File: config.mk
export PLATFORM = asap7
export DESIGN_NAME = tx_pulse_delay
export DESIGN_NICKNAME = d
export VERILOG_FILES = /design/src/rtl/tx_pulse_delay.sv
export SDC_FILE = /design/constraint.sdc
export NUM_CORES = 1
export LEC_CHECK = 0
export BUFFER_PORTS_ARGS = -buffer_cell BUFx2_ASAP7_75t_R
export CORE_AREA = 2 2 12.6 12.8
export CORNER = TC
export CTS_CLUSTER_SIZE = 14
export DETAILED_ROUTE_END_ITERATION = 10
export DIE_AREA = 0 0 14.6 14.8
export SYNTH_ARGS = -nofsm -noshare
export SYNTH_HDL_FRONTEND = slang
export SYNTH_SLANG_ARGS = --single-unit
export TNS_END_PERCENT = 5
File: constraint.sdc
# times in ps, capacitances in fF
create_clock -name clk -period 380 [get_ports clk]
set_input_delay 19 -clock clk [delete_from_list [all_inputs] [get_ports clk]]
set_output_delay 19 -clock clk [all_outputs]
set_load 1 [all_outputs]
File: src/rtl/tx_pulse_delay.sv
// tx_pulse_delay: per-element transmit firing. On fire, waits a latched delay,
// then drives N bipolar cycles (pulse_p half, dead, pulse_n half, dead) and
// strobes done. All outputs are registered.
//
// state    | meaning
// ---------+------------------------------------------------------------
// S_IDLE   | waiting for fire; latches delay/half_period/num_cycles
// S_WAIT   | counting down the firing delay
// S_POS    | pulse_p high for H cycles
// S_DEAD_A | both drives low for DEAD_TIME cycles
// S_NEG    | pulse_n high for H cycles
// S_DEAD_B | both drives low for DEAD_TIME cycles, then next cycle or finish
// S_FINISH | one-cycle done strobe, busy low
module tx_pulse_delay #(
    parameter int DELAY_WIDTH  = 8,
    parameter int HALF_WIDTH   = 4,
    parameter int CYCLES_WIDTH = 4,
    parameter int DEAD_TIME    = 1
) (
    input  logic                    clk,
    input  logic                    reset,
    input  logic                    fire,
    input  logic                    abort,
    input  logic [DELAY_WIDTH-1:0]  delay,
    input  logic [HALF_WIDTH-1:0]   half_period,
    input  logic [CYCLES_WIDTH-1:0] num_cycles,
    output logic                    pulse_p,
    output logic                    pulse_n,
    output logic                    busy,
    output logic                    done
);

    localparam int DT_W = (DEAD_TIME > 1) ? $clog2(DEAD_TIME) : 1;
    localparam logic [DT_W-1:0] DT_LOAD = (DEAD_TIME > 0) ? DT_W'(DEAD_TIME - 1) : '0;

    typedef enum logic [2:0] {
        S_IDLE,
        S_WAIT,
        S_POS,
        S_DEAD_A,
        S_NEG,
        S_DEAD_B,
        S_FINISH
    } state_t;

    state_t                  r_state;
    logic [DELAY_WIDTH-1:0]  r_dly_cnt;
    logic [HALF_WIDTH-1:0]   r_half_cnt;
    logic [DT_W-1:0]         r_dead_cnt;
    logic [CYCLES_WIDTH-1:0] r_cyc_cnt;
    logic [HALF_WIDTH-1:0]   r_h;
    logic [CYCLES_WIDTH-1:0] r_n;
    logic                    r_pulse_p;
    logic                    r_pulse_n;
    logic                    r_busy;
    logic                    r_done;

    logic [HALF_WIDTH-1:0]   w_half_in;
    logic [CYCLES_WIDTH:0]   w_cyc_inc;
    logic                    w_last_cycle;

    // Half-period of zero behaves as one; last-cycle test done one bit wider
    // so a full-scale num_cycles cannot wrap.
    always_comb begin
        w_half_in    = (half_period == '0) ? HALF_WIDTH'(1) : half_period;
        w_cyc_inc    = {1'b0, r_cyc_cnt} + (CYCLES_WIDTH+1)'(1);
        w_last_cycle = (w_cyc_inc >= {1'b0, r_n});
    end

    // Sequencer: reset over abort over fire; every output is a register.
    always_ff @(posedge clk) begin
        if (reset) begin
            r_state    <= S_IDLE;
            r_dly_cnt  <= '0;
            r_half_cnt <= '0;
            r_dead_cnt <= '0;
            r_cyc_cnt  <= '0;
            r_h        <= '0;
            r_n        <= '0;
            r_pulse_p  <= 1'b0;
            r_pulse_n  <= 1'b0;
            r_busy     <= 1'b0;
            r_done     <= 1'b0;
        end else if (abort && (r_state != S_IDLE)) begin
            r_state    <= S_IDLE;
            r_dly_cnt  <= '0;
            r_half_cnt <= '0;
            r_dead_cnt <= '0;
            r_cyc_cnt  <= '0;
            r_pulse_p  <= 1'b0;
            r_pulse_n  <= 1'b0;
            r_busy     <= 1'b0;
            r_done     <= 1'b0;
        end else begin
            case (r_state)
                S_IDLE: begin
                    r_done <= 1'b0;
                    if (fire) begin
                        r_h       <= w_half_in;
                        r_n       <= num_cycles;
                        r_cyc_cnt <= '0;
                        if (delay != '0) begin
                            r_state   <= S_WAIT;
                            r_dly_cnt <= delay - DELAY_WIDTH'(1);
                            r_busy    <= 1'b1;
                        end else if (num_cycles == '0) begin
                            r_state <= S_FINISH;
                            r_done  <= 1'b1;
                            r_busy  <= 1'b0;
                        end else begin
                            r_state    <= S_POS;
                            r_half_cnt <= w_half_in - HALF_WIDTH'(1);
                            r_pulse_p  <= 1'b1;
                            r_busy     <= 1'b1;
                        end
                    end
                end
                S_WAIT: begin
                    if (r_dly_cnt == '0) begin
                        if (r_n == '0) begin
                            r_state <= S_FINISH;
                            r_done  <= 1'b1;
                            r_busy  <= 1'b0;
                        end else begin
                            r_state    <= S_POS;
                            r_half_cnt <= r_h - HALF_WIDTH'(1);
                            r_pulse_p  <= 1'b1;
                        end
                    end else begin
                        r_dly_cnt <= r_dly_cnt - DELAY_WIDTH'(1);
                    end
                end
                S_POS: begin
                    if (r_half_cnt == '0) begin
                        r_pulse_p <= 1'b0;
                        if (DEAD_TIME == 0) begin
                            r_state    <= S_NEG;
                            r_half_cnt <= r_h - HALF_WIDTH'(1);
                            r_pulse_n  <= 1'b1;
                        end else begin
                            r_state    <= S_DEAD_A;
                            r_dead_cnt <= DT_LOAD;
                        end
                    end else begin
                        r_half_cnt <= r_half_cnt - HALF_WIDTH'(1);
                    end
                end
                S_DEAD_A: begin
                    if (r_dead_cnt == '0) begin
                        r_state    <= S_NEG;
                        r_half_cnt <= r_h - HALF_WIDTH'(1);
                        r_pulse_n  <= 1'b1;
                    end else begin
                        r_dead_cnt <= r_dead_cnt - DT_W'(1);
                    end
                end
                S_NEG: begin
                    if (r_half_cnt == '0) begin
                        r_pulse_n <= 1'b0;
                        if (DEAD_TIME == 0) begin
                            r_cyc_cnt <= w_cyc_inc[CYCLES_WIDTH-1:0];
                            if (w_last_cycle) begin
                                r_state <= S_FINISH;
                                r_done  <= 1'b1;
                                r_busy  <= 1'b0;
                            end else begin
                                r_state    <= S_POS;
                                r_half_cnt <= r_h - HALF_WIDTH'(1);
                                r_pulse_p  <= 1'b1;
                            end
                        end else begin
                            r_state    <= S_DEAD_B;
                            r_dead_cnt <= DT_LOAD;
                        end
                    end else begin
                        r_half_cnt <= r_half_cnt - HALF_WIDTH'(1);
                    end
                end
                S_DEAD_B: begin
                    if (r_dead_cnt == '0) begin
                        r_cyc_cnt <= w_cyc_inc[CYCLES_WIDTH-1:0];
                        if (w_last_cycle) begin
                            r_state <= S_FINISH;
                            r_done  <= 1'b1;
                            r_busy  <= 1'b0;
                        end else begin
                            r_state    <= S_POS;
                            r_half_cnt <= r_h - HALF_WIDTH'(1);
                            r_pulse_p  <= 1'b1;
                        end
                    end else begin
                        r_dead_cnt <= r_dead_cnt - DT_W'(1);
                    end
                end
                S_FINISH: begin
                    r_state <= S_IDLE;
                    r_done  <= 1'b0;
                    r_busy  <= 1'b0;
                end
                default: begin
                    r_state   <= S_IDLE;
                    r_pulse_p <= 1'b0;
                    r_pulse_n <= 1'b0;
                    r_busy    <= 1'b0;
                    r_done    <= 1'b0;
                end
            endcase
        end
    end

    assign pulse_p = r_pulse_p;
    assign pulse_n = r_pulse_n;
    assign busy    = r_busy;
    assign done    = r_done;

endmodule

==> results.ini, run 1 <==
[run_status]
status = finished clean

[cells_and_area]
syn2layout_area_growth_pct = 16.5
drive_above_1_share = 0.385
num_antenna_cells = 0
final_cell_area_um2 = 38.0
fin_util = 0.343
fin_nets = 331

[pwr]
seqPwrFrac = 0.265
power_density_nw_per_um2 = 17700
peakVddDrop_mv = 4.87
combPwrFrac = 0.565
p_int_w = 0.000416
p_switching_w = 0.000256
leakage_nw = 32.0
pwr-share-clk = 0.170
switching_share = 0.381

[timing]
skew_ps = 5.84
period_share = 0.929
hold_viol = 0
tightest_slew_ps = 95.4
setup_viol = 0
finalWorstSetupSlack_ps = 26.8
slew_headroom = 0.702
drv_slew = 0
tns_ps = 0
grt_setup_unrepaired = false
hold_slack_ps = 4.64
max_clock_freq_mhz = 2830
period_minus_slack_ps = 353

[grt]
grt_pass1_wl_um = 1080
overflow = 0
grt_pass1_vias = 2344
grt_use_total = 0.0384
grt_max_degree = 17

[setup_path]
endpoint_kind = flip-flop
cp_num_cells = 7
crit_end = r_dly_cnt[6]
r2r-start = r_state[2]
crit_path_start_kind = flip-flop
slowest_stage = DFFHQNx1
rrSetupSlack_ps = 27
required_ps = 421
crit_path_frequent_cell = AND4x2
worstSetupPathType = flip-flop to flip-flop
worstPathArrival_ps = 394
cp_num_buf_inv = 0
reg2regPathDepth = 7
r2r_end = r_dly_cnt[6]
critPathLaunch = r_state[2]
crit_path_max_fanout = 15
critical_path.max_stage_delay_ps = 91
path_delay_family = simple AND/OR/NAND/NOR gates
cp_cell_sequence = NAND2x2 > OR3x1 > AND4x2 > AND4x2 > NAND2x1 > OA211x2 > NOR2x2

[synthesis]
ys_warn_count = 1
synth_nets = 296
synth_cell_types = 37
synth_cells = 276
avgSynthCellArea_um2 = 0.118
synth_seq_cells = 31
synth_area_um2 = 32.7
synth-seq-area-share = 0.277
synthArstFlopShare = 0
synth_ff_type = DFFHQNx1

[min_path]
hold_class = input pin to flip-flop

[place]
dp.final_hpwl_um = 524
pre_cts_ws_ps = 34.9
placed_area_um2 = 36.0
gp_congestion = 0.554
portBuffers = 23

[routing]
ant_nets = 0
num_vias = 2500
routedWlPerCell_um = 1.71
viasPerCell = 6.41
drtPass1Iterations = 3
m4_length_um = 41
wl_um = 665
drt_iter0_drc = 45
dr_wl_m3_um = 323
drc = 0
wl_m2_um = 261

[clock_tree]
clk_latency_ps = 55
htree_levels = 2
root_buffer = BUFx2
clock_sinks = 31
clk_pin_slew_ps = 34
ctsResizeCount = 0
cts_buffer_depth = 2
cts_tree = built
cts_buffers = 5

[floorplanning]
initial_core_util = 0.295
die_y_um = 14.8
die_area_um2 = 216
rows = 39
num_io_pins = 24
die_w_um = 14.6
core_um2 = 111

[job]
maxCapViolations = 0

==> layout by cell type, fill, tap and decap left out, types with 2 or more instances in the layout <==
cell type and n:
XOR2x2 2, OA211x2 17, AOI21x1 7, OR4x1 2
INVx1 31, AND2x2 15, OR2x2 10, NOR2x1 15
AOI211x1 6, AO22x1 3, AND4x1 9, AND3x1 14
BUFx24 2, AO21x1 26, BUFx2 36, NAND2x1 16
AND4x2 2, OAI21x1 7, OR3x1 19, DFFHQNx1 31
XNOR2x2 4, AO32x1 2, BUFx3 9, OA21x2 15
==> final cells by class <==
cell class,instances,area (um2)
Fill cell,555,72.8
Clock buffer,8,1.44
Tap cell,78,2.27
Sequential cell,31,9.04
Inverter,32,1.41
Multi-Input combinational cell,201,20.8
Timing Repair Buffer,40,3.05
==> synth_stat cells, types with 2 or more instances <==
| cell | n | area share |
|---|---|---|
| AOI211x1 | 6 | 0.032 |
| OA211x2 | 17 | 0.061 |
| AND3x1 | 14 | 0.038 |
| OA21x2 | 15 | 0.047 |
| DFFHQNx1 | 31 | 0.28 |
| XOR2x2 | 2 | 0.0098 |
| OR3x1 | 19 | 0.051 |
| OR2x2 | 10 | 0.027 |
| AND4x1 | 9 | 0.028 |
| AND4x2 | 2 | 0.0071 |
| AND2x2 | 15 | 0.040 |
| BUFx12f | 2 | 0.016 |
| INVx1 | 31 | 0.042 |
| AO32x1 | 2 | 0.0071 |
| BUFx2 | 7 | 0.016 |
| NAND2x1 | 16 | 0.043 |
| NOR2x1 | 15 | 0.040 |
| AOI21x1 | 7 | 0.025 |
| XNOR2x2 | 4 | 0.020 |
| AO21x1 | 26 | 0.070 |
| OR4x1 | 2 | 0.0063 |
| AO22x1 | 3 | 0.012 |
| OAI21x1 | 7 | 0.025 |
==> how the worst min path moves through the flow <==
stage | start | endpoint | depth (start not counted)
after CTS | half_period[0] | r_h[0] | 4
after global placement | reset | r_h[0] | 2
after detailed placement | reset | r_h[0] | 2
after floorplan | reset | r_h[0] | 1
after global routing | half_period[0] | r_h[0] | 4
final | half_period[0] | r_h[0] | 4
==> worst register-to-register path, stage delays in order (launching register included) <==
cell      delay, ps
DFFHQNx1         91
NAND2x2          58
OR3x1            37
AND4x2           46
AND4x2           48
NAND2x1          12
OA211x2          39
NOR2x2           10
==> metrics by stage <==
stage	instances	power (W)
after CTS	390	0.000674
after global placement	374	0.000560
final	390	0.000672
after global routing	390	0.000697
after detailed placement	374	0.000560
after floorplan	276	0.000531
==> state kept, by name (all words and copies together) (netlist names), 3 cells and up <==
signal / cells
r_n: 4
r_half_cnt: 4
r_h: 4
r_cyc_cnt: 4
r_state: 3
r_dly_cnt: 8
==> what timing repair did <==
| action | CTS | global route |
|---|---|---|
| setup buffers | 0 | 0 |
| endpoints found under the hold margin | 7 | 0 |
| hold buffers | 8 | 0 |
==> power by group through the flow <==
stage               combinational [W]  sequential, W  clock (W)
finish                       0.000380       0.000178   0.000114
global route                 0.000398       0.000180   0.000118
CTS                          0.000380       0.000178   0.000115
detailed placement           0.000377       0.000183          0
global placement             0.000377       0.000183          0
floorplan                    0.000357       0.000175          0
==> per-layer routing <==
metal  track usage  up-vias  share of wire
M6               0        0              0
M5          0.0165        0          0.057
M3          0.0771      102           0.49
M2          0.0800     1330           0.39
M7               0        -              0
M1               -     1042              -
M4          0.0135       26          0.062
==> kinds of logic after synthesis <==
family	Yosys count	share of synthesized area
compound gates	88	0.306
xor+xnor	7	0.0348
fa+ha+maj	1	0.00402
buf+inv	44	0.0857
flops	31	0.277
simple gates	105	0.292
No activity file was read; power rests on OpenSTA's default activity.
==> run 2, diff against run 1 <==
Settings changed: CORE_AREA 2 2 12.6 12.8 to 1 1 11.6 11.8, DIE_AREA 0 0 14.6 14.8 to 0 0 12.6 12.8, RECOVER_POWER set to 50.
==> run 2 against run 1 <==
  * Sequential share of layout area grew 0.45 points
  * Die area fell by 25%
  * Via count fell by 0.72%
  * Largest cell class unchanged
  * Largest power group unchanged
  * Highest routed layer unchanged
==> results.ini, run 2 (synthesis results as in run 1) <==
[timing]
hold_viol = 0
grt_setup_unrepaired = false
tns_ps = 0
setup_viol = 0
max_clock_freq_mhz = 2850
period_share = 0.925
period_minus_slack_ps = 351
slew_headroom = 0.691
tightest_slew_ps = 98.9
skew_ps = 6.25
drv_slew = 0

[routing]
wl_um = 649
drc = 0
dr_wl_m3_um = 305
routedWlPerCell_um = 1.66
num_vias = 2482
wl_m2_um = 263
m4_length_um = 53
ant_nets = 0
drtPass1Iterations = 4
drt_iter0_drc = 40
viasPerCell = 6.36

[cells_and_area]
drive_above_1_share = 0.385
layout_commonest_cell = BUFx2
regMostFlops = r_dly_cnt
num_antenna_cells = 0
fin_nets = 331
final_cell_area_um2 = 37.3
most-common-layout-cells = 37 x BUFx2, 31 x INVx1, 31 x DFFHQNx1
largest_register_ffs = 8
syn2layout_area_growth_pct = 14.3

[floorplanning]
die_area_um2 = 161
core_um2 = 111
die_w_um = 12.6
initial_core_util = 0.295
num_io_pins = 24
die_y_um = 12.8
rows = 39

[setup_path]
required_ps = 424
path_delay_family = compound AO/OA/AOI/OAI gates
worstPathArrival_ps = 395
crit_path_start_kind = flip-flop
crit_path_max_fanout = 11
endpoint_kind = flip-flop
critical_path.max_stage_delay_ps = 93
slowest_stage = DFFHQNx1
cp_cell_sequence = BUFx3 > OR2x2 > AO33x2 > AO21x1 > OA221x2 > XOR2x2 > AND4x1 > AO21x1
crit_path_frequent_cell = AO21x1
worstSetupPathType = flip-flop to flip-flop
cp_num_buf_inv = 1

[pwr]
peakVddDrop_mv = 4.02
power_density_nw_per_um2 = 16700
seqPwrFrac = 0.289
leakage_nw = 30.8
p_total_w = 0.000623
switching_share = 0.412
pwr-share-clk = 0.105
p_switching_w = 0.000257
p_int_w = 0.000366
combPwrFrac = 0.606

[clock_tree]
cts_buffers = 5
htree_levels = 2
root_buffer = BUFx2
clock_sinks = 31
cts_tree = built
clk_latency_ps = 54
cts_buffer_depth = 2
clk_pin_slew_ps = 37

[grt]
grt_pass1_vias = 2357
overflow = 0
grt_use_total = 0.0495
grt_pass1_wl_um = 1040
grt_max_degree = 17

[job]
maxCapViolations = 0

[min_path]
hold_class = input pin to flip-flop

[place]
portBuffers = 23
dp.final_hpwl_um = 503
placed_area_um2 = 36.0
gp_congestion = 0.571

[run_status]
status = finished clean

-- run 2: cell types whose count changed in the layout (fill, tap and decap cells not counted), sizes merged --
| cell | change |
|---|---|
| BUF | -2 |
| INV | +2 |
-- run 2: per-layer routing --
metal  vias up  part of all wire  GRT usage
M7           -                 0          0
M6           0                 0          0
M3         111              0.47     0.0972
M5           0             0.042     0.0183
M4          26             0.082     0.0165
M2        1303              0.41      0.110
M1        1042                 -          -
-- run 2: area by class of cell --
type	count	area, um2
well taps	78	2.27
inverters	32	1.41
clock inverters	2	0.175
repair buffers	40	3.03
clock buffers	6	0.569
fillers	533	73.6
flip-flops and latches	31	9.04
multi-input cells	201	20.8
-- run 2: metrics by stage --
stage | hold WS, ps | setup slack, ps | util | instances
after global routing | 1.87 | 18.5 | 0.337 | 390
after global placement | 40.7 | 30.3 | 0.325 | 374
after floorplan | 14.7 | 74.0 | - | 276
after CTS | 1.09 | 29.8 | 0.337 | 390
after detailed placement | 41.2 | 28.8 | 0.325 | 374
final | 2.27 | 28.6 | 0.337 | 390
-- run 2: timing repair --
item                       CTS  global route
resized for setup            0             0
setup endpoints to repair    0             0
hold buffers                 8             0
setup buffers                0             0
hold endpoints to repair     7             0
-- run 2: worst min-delay path, delay by kind of cell --
family	cells	cell delay [ps]
simple gates	1	24
buf+inv	2	23
compound gates	1	10
-- run 2: final timing paths --
check	slack (ps)	startpoint	depth (start not counted)	to
max	29	r_state[1]	8	r_half_cnt[3]
min	2	half_period[0]	4	r_h[0]
max reg2reg	29	r_state[1]	8	r_half_cnt[3]
min reg2reg	57	r_h[0]	1	r_h[0]
-- run 2: power groups by stage --
stage | combinational, W | clock (W) | sequential, W
CTS | 0.000377 | 0.0000673 | 0.000180
global placement | 0.000374 | 0 | 0.000185
floorplan | 0.000357 | 0 | 0.000175
detailed placement | 0.000375 | 0 | 0.000184
finish | 0.000378 | 0.0000654 | 0.000180
global route | 0.000395 | 0.0000698 | 0.000182
==> run 3, diff against run 2 <==
Settings changed: CAP_MARGIN set to 20.
Clock period 380 ps to 330 ps, I/O delays scaled along.
==> run 3 against run 2 <==
  * Clock power increased by 10%
  * Critical path depth up 2
  * Routed wire length increased by 3.9%
  * Fmax grew 9.0%
  * Global-route usage grew 0.20 points
  * Via count grew 4.6%
  * Sequential share of layout area shrank 0.92 points
  * Critical path type unchanged
  * Largest power group unchanged
  * Highest routed layer unchanged
==> results.ini, run 3 (synthesis results as in run 1) <==
[timing]
slew_headroom = 0.785
hold_viol = 0
period_share = 0.977
tightest_slew_ps = 68.9
drv_slew = 0
tns_ps = 0
period_minus_slack_ps = 322
grt_setup_unrepaired = true
skew_ps = 5.70
max_clock_freq_mhz = 3100
setup_viol = 0

[grt]
grt_pass1_wl_um = 1110
grt_max_degree = 17
grt_use_total = 0.0515
overflow = 0
grt_pass1_vias = 2527

[clock_tree]
htree_levels = 2
root_buffer = BUFx2
cts_tree = built
clk_latency_ps = 53
clock_sinks = 31
clk_pin_slew_ps = 33
cts_buffers = 5
cts_buffer_depth = 2

[run_status]
status = finished clean

[cells_and_area]
layout_commonest_cell = BUFx2
final_cells = 405
fin_nets = 347
syn2layout_area_growth_pct = 19.0
fillers = 539
regMostFlops = r_dly_cnt
most-common-layout-cells = 40 x BUFx2, 31 x INVx1, 30 x DFFHQNx1
fin_util = 0.350
num_antenna_cells = 0
drive_above_1_share = 0.425
largest_register_ffs = 8

[setup_path]
r2r_end = r_dly_cnt[6]
slowest_stage = DFFHQNx1
required_ps = 368
crit_path_start_kind = flip-flop
worstPathArrival_ps = 360
rrSetupSlack_ps = 8
crit_path_max_fanout = 11
worstSetupPathType = flip-flop to flip-flop
critical_path.max_stage_delay_ps = 58
cp_cell_sequence = BUFx6f > NAND2x2 > BUFx3 > BUFx3 > OAI21x1 > AND4x2 > AND4x2 > NAND2x1 > OA211x2 > NOR2x2
cp_num_buf_inv = 3
r2r-start = r_state[2]
endpoint_kind = flip-flop
path_delay_family = simple AND/OR/NAND/NOR gates
reg2regPathDepth = 10

[floorplanning]
die_y_um = 12.8
num_io_pins = 24
initial_core_util = 0.295
die_area_um2 = 161
die_w_um = 12.6
rows = 39
core_um2 = 111

[routing]
ant_nets = 0
routedWlPerCell_um = 1.66
viasPerCell = 6.41
num_vias = 2596
drt_iter0_drc = 97
drtPass1Iterations = 4
drc = 0
wl_um = 674

[min_path]
worstHoldStart = half_period[0]
holdPathEnd = r_h[0]
hold_depth = 4
hold_class = input pin to flip-flop

[pwr]
peakVddDrop_mv = 4.98
leakage_nw = 33.4
power_density_nw_per_um2 = 19600

[place]
placed_cells = 381
dp.final_hpwl_um = 514
gp_congestion = 0.563
portBuffers = 23

[job]
maxCapViolations = 0

==> run 3: cell count changes in the layout (fill, tap and decap cells not counted), moves of 2 or more <==
cell    change
AO21x1      -2
AO21x2      +2
BUFx2       +3
BUFx3      +11
BUFx6f      +2
==> run 3: layout make-up <==
cell class	instances	area, um2	share of cell area
clock buffers	7	0.685	0.0176
flip-flops and latches	31	9.05	0.233
multi-input cells	201	20.9	0.538
well taps	78	2.27	0.0585
repair buffers	56	4.51	0.116
inverters	32	1.41	0.0364
==> run 3: worst max path at each step <==
stage          depth (start not counted)       endpoint        from
5_1_grt                               10   r_dly_cnt[6]  r_state[2]
2_1_floorplan                          8  r_half_cnt[3]  r_state[1]
3_3_place_gp                           7   r_dly_cnt[6]  r_state[1]
3_5_place_dp                           7   r_dly_cnt[6]  r_state[1]
4_1_cts                                8   r_dly_cnt[6]  r_state[1]
6_report                              10   r_dly_cnt[6]  r_state[2]
==> run 3: metal layers <==
layer,up-vias,track usage,wire (um)
M2,1391,0.111,272
M4,27,0.0143,39
M1,1072,-,-
M5,0,0.0183,27
M6,0,0,0
M7,-,0,0
M3,106,0.107,334
==> run 3: per-stage QoR <==
| stage | worst slack (ps) | total power (W) | instance area [um2] | hold slack, ps |
|---|---|---|---|---|
| 2_1_floorplan | 24.0 | 0.000612 | 32.7 | 12.2 |
| 3_3_place_gp | 2.60 | 0.000661 | 36.7 | 38.2 |
| 3_5_place_dp | -2.62 | 0.000664 | 36.7 | 38.7 |
| 4_1_cts | 4.39 | 0.000747 | 38.4 | 2.57 |
| 5_1_grt | -0.961 | 0.000793 | 38.9 | 4.31 |
| 6_report | 7.61 | 0.000763 | 38.9 | 2.55 |
==> run 3: timing repair <==
action / CTS / global route
resized for setup: 0 / 5
endpoints found under the hold margin: 7 / 0
hold buffers: 8 / 0
setup buffers: 4 / 5
pin swaps: 1 / 3
setup endpoints to repair: 1 / 3
==> run 3: worst min-delay path: stages <==
cell	delay (ps)
BUFx2	15
INVx1	8
AND3x1	24
AOI211x1	10
==> run 3: power breakdown <==
part           total [W]  internal, W  switching (W)
Combinational   0.000488     0.000255       0.000233
Sequential      0.000202     0.000171      0.0000311
Clock          0.0000720    0.0000336      0.0000384
